[src/rtl/pe_pkg.sv]
// pe_pkg: shared width constants and one-hot helpers for the 512-way priority encoder interface
package pe_pkg;
  localparam int PE_W = 512;
  localparam int PE_IW = 9;
  function automatic logic [PE_IW-1:0] onehot2bin(input logic [PE_W-1:0] v);
    logic [PE_IW-1:0] r;
    r = '0;
    for (int i = 0; i < PE_W; i++) r |= v[i] ? PE_IW'(i) : '0;
    return r;
  endfunction
  function automatic logic is_onehot0(input logic [PE_W-1:0] v);
    return (v & (v - PE_W'(1))) == '0;
  endfunction
endpackage

[src/rtl/pe_gnt_sink_w512_onehot2bin.sv]
// onehot2bin_w512: one-hot grant (vec) to index (idx) as an OR of indices, plus multi-hot flag (multi)
module onehot2bin_w512
  import pe_pkg::*;
(
  input  logic [PE_W-1:0]  vec,
  output logic [PE_IW-1:0] idx,
  output logic             multi
);
  assign idx = onehot2bin(vec);
  assign multi = ~is_onehot0(vec);
endmodule

[src/rtl/pe_gnt_sink_w512.sv]
// pe_gnt_sink_w512: pending-request sink; drives Req, captures Gnt/valid as out_idx on a valid/ready stream, with busy and sticky err
module pe_gnt_sink_w512
  import pe_pkg::*;
(
  input  logic             clk,
  input  logic             rst,
  input  logic             flush,
  input  logic [PE_W-1:0]  set_vec,
  output logic [PE_W-1:0]  Req,
  input  logic [PE_W-1:0]  Gnt,
  input  logic             valid,
  output logic             out_valid,
  output logic [PE_IW-1:0] out_idx,
  input  logic             out_ready,
  output logic             busy,
  output logic             err
);
  logic [PE_W-1:0] pend;
  logic [PE_IW-1:0] gnt_idx;
  logic multi, cap, perr;
  onehot2bin_w512 u_enc (.vec(Gnt), .idx(gnt_idx), .multi(multi));
  assign Req = pend;
  assign busy = |pend | out_valid;
  assign cap = valid & (~out_valid | out_ready) & ~flush;
  assign perr = (valid != |Gnt) | multi | |(Gnt & ~pend);
  always_ff @(posedge clk or posedge rst)
    if (rst) begin
      pend <= '0;
      out_valid <= 1'b0;
      out_idx <= '0;
      err <= 1'b0;
    end else begin
      pend <= flush ? set_vec : (pend & ~(cap ? Gnt : '0)) | set_vec;
      err <= err | perr;
      if (flush) out_valid <= 1'b0;
      else if (cap) begin
        out_valid <= 1'b1;
        out_idx <= gnt_idx;
      end else if (out_ready) out_valid <= 1'b0;
    end
endmodule

[config.mk]
export PLATFORM = ihp-sg13g2
export DESIGN_NAME = pe_gnt_sink_w512
export DESIGN_NICKNAME = d
export VERILOG_FILES = /design/src/rtl/pe_pkg.sv /design/src/rtl/pe_gnt_sink_w512_onehot2bin.sv /design/src/rtl/pe_gnt_sink_w512.sv
export SDC_FILE = /design/constraint.sdc
export NUM_CORES = 2
export LEC_CHECK = 0
export BUFFER_PORTS_ARGS = -buffer_cell sg13g2_buf_2
export CAP_MARGIN = 20
export CELL_PAD_IN_SITES_DETAIL_PLACEMENT = 0
export CELL_PAD_IN_SITES_GLOBAL_PLACEMENT = 1
export CORE_AREA = 20 20 512 515
export CTS_BUF_LIST = sg13g2_buf_8
export DETAILED_ROUTE_END_ITERATION = 8
export DIE_AREA = 0 0 532 535
export PLACE_DENSITY_LB_ADDON = 0.2
export SLEW_MARGIN = 20
export SYNTH_ARGS = -nofsm -noshare
export SYNTH_HDL_FRONTEND = slang
export SYNTH_SLANG_ARGS = --single-unit
[constraint.sdc]
create_clock -name clk -period 18.3 [get_ports clk]
set_clock_uncertainty 0.15 [all_clocks]
set_input_delay 3.66 -clock clk [delete_from_list [all_inputs] [get_ports clk]]
set_output_delay 3.66 -clock clk [all_outputs]
set_load 0.005 [all_outputs]
==> results.txt <==
----------------------------------------------------
[Outcome]
  Status ... complete, but fails checks
  Failing checks ... max-fanout violations

[Setup path]
  Number of logic stages on the critical path including buffering ... 16
  Delay contributed by the slowest stage of the critical path ... ~0.86 ns
  Data arrival time of the worst path ... 8.31 ns
  Worst Setup End Kind ... flop
  Bufs and invs on worst path ... 5
  CP Launch Type ... input port
  Family with the most delay on the worst path ... simple AND/OR/NAND/NOR gates
  Slowest cell on the critical path ... nand4_1
  R2R cell count ... 11
  Critical Setup Path Class ... in2reg
  Maximum fanout along the worst path ... 8
  Cells traversed along the worst timing path ... buf_2 -> nor4_1 -> nand4_1 -> nor3_2 -> nand4_1 -> buf_1 -> buf_1 -> buf_1 -> buf_1 -> nor3_1 -> nand2b_1 -> nand3_1 -> nor4_1 -> nand4_1 -> nor4_2 -> nand4_1
  Required time at the endpoint of the critical path ... approximately 18 ns
  Register-to-Register Setup Slack ... 13.92 ns

[Timing]
  Max-fanout violation count ... 1
  Slew @ Worst Pin ... between 1 and 1.5 ns
  Unrepaired setup endpoints after global routing ... false
  Number of endpoints with negative hold slack in the final report ... 0
  Headroom to the max-slew limit ... between 50 and 60%
  Achievable Freq ... 122 MHz
  Final period demand of the worst path ... slightly above 8 ns
  Setup_tns ... 0 ns
  Part of the cycle the worst path needs ... between 40% and 50%
  Max-slew violations ... 0
  Final setup fails ... 0

[Layout]
  Filler instances ... 16,600
  Fraction of final layout cells sized beyond drive strength 1 ... 25.6%
  Multi-input logic area ... a little under 40,000 sq um
  Combined flip-flop and latch cell area ... roughly 26,000 sq um
  Finished Layout Cells ... approximately 6,700
  Post-synthesis to final-layout area growth ... 16.6%
  Layout Nets ... 7,747
  Cell area after layout ... 84,600 sq um

[Clock tree]
  Clock Root Buffer ... buf_8
  Cells resized by post-CTS repair ... 0
  Clock transition time at the flip-flop clock pins of the worst setup and hold paths ... ~0.04 ns
  Clock buffer depth ... 3
  TritonCTS clock tree ... built
  H-tree Lvls ... 4
  Number of hold buffers added after CTS ... 0
  Worst skew pair latency ... roughly 0.46 ns
  TritonCTS sink count ... 523
  Setup repair bufs after CTS ... 0
  Clock buffer count from CTS ... 85

[Route]
  Detailed Route Iter0 Violations ... around 8,500
  WL per Instance ... 81.1 um
  Total Routed Length ... 547,000 um
  Count of TritonRoute iterations in the first routing pass ... 6
  Post-DRT Antenna Nets ... 0
  Via count normalized by instance count ... around 8.1
  Number of vias after detailed routing ... 54,900
  Residual DRC ... 0

[Logic synthesis]
  Most common flop cell mapped by yosys ... dfrbpq_1
  Register bit count reported by yosys ... between 500 and 600
  Avg Cell Area, Syn ... ~13 sq um
  Netlist Area Pre-Place ... 72,600 sq um
  Post-synthesis instance total ... between 5,000 and 6,000
  Post-Syn Nets ... ~6,600
  Register area share after synthesis ... around a third
  Distinct cells, synth ... 34
  Count of synthesis-stage warnings from yosys ... 1

[GRT]
  Global-route wire length before repair ... about 660,000 um
  Largest net degree at the start of global routing ... 17
  Initial antenna violation count ... 4
  Overall routing resource usage ... a little under a quarter
  Number of global-route vias before repair ... 49,900
  Final global-route overflow total ... 0

[Placement]
  Dpl cell area ... 82,200 sq um
  Number of placed instances, taps included ... between 6,000 and 7,000
  Post-DP HPWL ... a little under 500,000 um
  IO buf count ... approximately 1,600
  Placer's final routability congestion estimate ... just under 0.9

[Floorplan]
  Total core area ... around 240,000 sq um
  Number of I/O pins ... 1,553
  Initial Util ... around 30%
  Tapcell Cnt ... 0
  Std-Cell Rows ... between 100 and 150
  Die outline height ... 535 um
  Total die area ... ~280,000 sq um
  Width of the die ... 532 um

[Min path]
  Hold WC Path Type ... reg2reg
  Worst hold path stage count ... 2

[Flow run]
  Max capacitance violation total ... 0

[Power and ir drop]
  Lkg Pwr ... approximately 10,000 nW
  Pwr/cell area ... 36.5 nW/um^2
  Worst IR drop on VDD ... 0.000985 V

----------------------------------------------------
-- final cells by class --
type | instances | share of cell area (%)
Multi-Input combinational cell | 4007 | 46.1
Sequential cell | 523 | 30.3
Clock inverter | 10 | 0.0793
Inverter | 256 | 1.65
Antenna cell | 3 | 0.0193
Clock buffer | 98 | 2.73
Timing Repair Buffer | 1845 | 19.1
-- power breakdown --
group / switching (mW) / internal (mW)
combinational: 0.424 / 0.214
sequential: 0.117 / 1.58
clock: 0.354 / 0.396
-- worst paths after layout --
| path | startpoint | end |
|---|---|---|
| worst max-delay path | Gnt[35] | err |
| worst min-delay path | out_idx[7] | out_idx[7] |
| worst max register to register | Req[207] | err |
| worst min register to register | out_idx[7] | out_idx[7] |
| max in group asynchronous | rst | Req[315] |
| min in group asynchronous | rst | Req[178] |
-- layout by cell type (no fill, tap or decap), drive strengths merged --
cell       Yosys  layout
buf          755    1943
and4          38      38
nor4         476     476
nand2        101     101
nand3b        24      24
and2          27      27
a21oi        615     615
inv          256     266
nor2b        150     150
dfrbpq       523     523
a221oi        36      36
and3          16      16
o21ai        262     262
antennanp      0       3
a22oi        114     114
nand2b       745     745
nand3         93      93
nor3         150     150
or2          607     607
xnor2          1       1
nor2         188     188
a21o          25      25
or3           49      49
or4           52      52
nand4        238     238
-- synthesized netlist by cell type, drive strengths merged, types with 93 or more instances --
library cell  instances  share of area, %
nand2b              745               9.3
nand4               238               3.6
nor2b               150               1.9
a22oi               114               1.7
nand3                93               1.2
nor2                188               1.9
inv                 256               1.9
nor3                150               2.0
or2                 607               7.6
nand2               101               1.0
buf                 755               9.0
dfrbpq              523                35
a21oi               615               7.7
o21ai               262               3.3
nor4                476               7.7
-- worst reg2reg max path, stage by stage, from the launching register on --
cell	delay, ns
dfrbpq_1	0.27
nand2b_1	0.20
nand4_1	0.52
nor4_1	0.89
nand4_1	0.40
nor4_1	0.44
nand3_1	0.29
or3_1	0.19
nor4_1	0.35
and4_1	0.27
and4_1	0.17
nand4_1	0.11
-- cells by family (layout without fill, tap and decap cells) --
family / after synthesis / count (layout) / share of synthesized area, %
AOI/OAI and AO/OA: 1052 / 1052 / 13.8
xor gates and xnor gates: 1 / 1 / 0.0200
buffers and inverters: 1011 / 2209 / 10.9
DFF: 523 / 523 / 35.3
other: 0 / 3 / 0
and+or+nand+nor: 2954 / 2954 / 39.9
-- layer usage --
layer	wire length, um	up-vias	share of wire, %	track usage, %
Metal4	71400	1122	13	6.75
Metal2	191000	26700	35	43.6
Metal5	23700	-	4.3	2.75
Metal1	-	21900	-	-
Metal3	260000	5212	48	41.9
-- stage by stage --
step           power (mW)  setup WS [ns]  hold slack, ns  util [%]
6_report             3.09          10.13           0.206      35.0
5_1_grt              3.13          10.36           0.217      35.0
4_1_cts              3.03          10.74           0.202      35.0
3_5_place_dp         2.30          10.18           0.191      34.1
3_3_place_gp         2.30          10.18           0.180      34.1
2_1_floorplan        1.93           5.50           0.120         -
-- flip-flops by register name (all words and copies together), names as in the netlist --
name and count:
err 1, out_idx 9, out_valid 1, Req 512
Note: power is estimated with default switching activity, not from simulation.
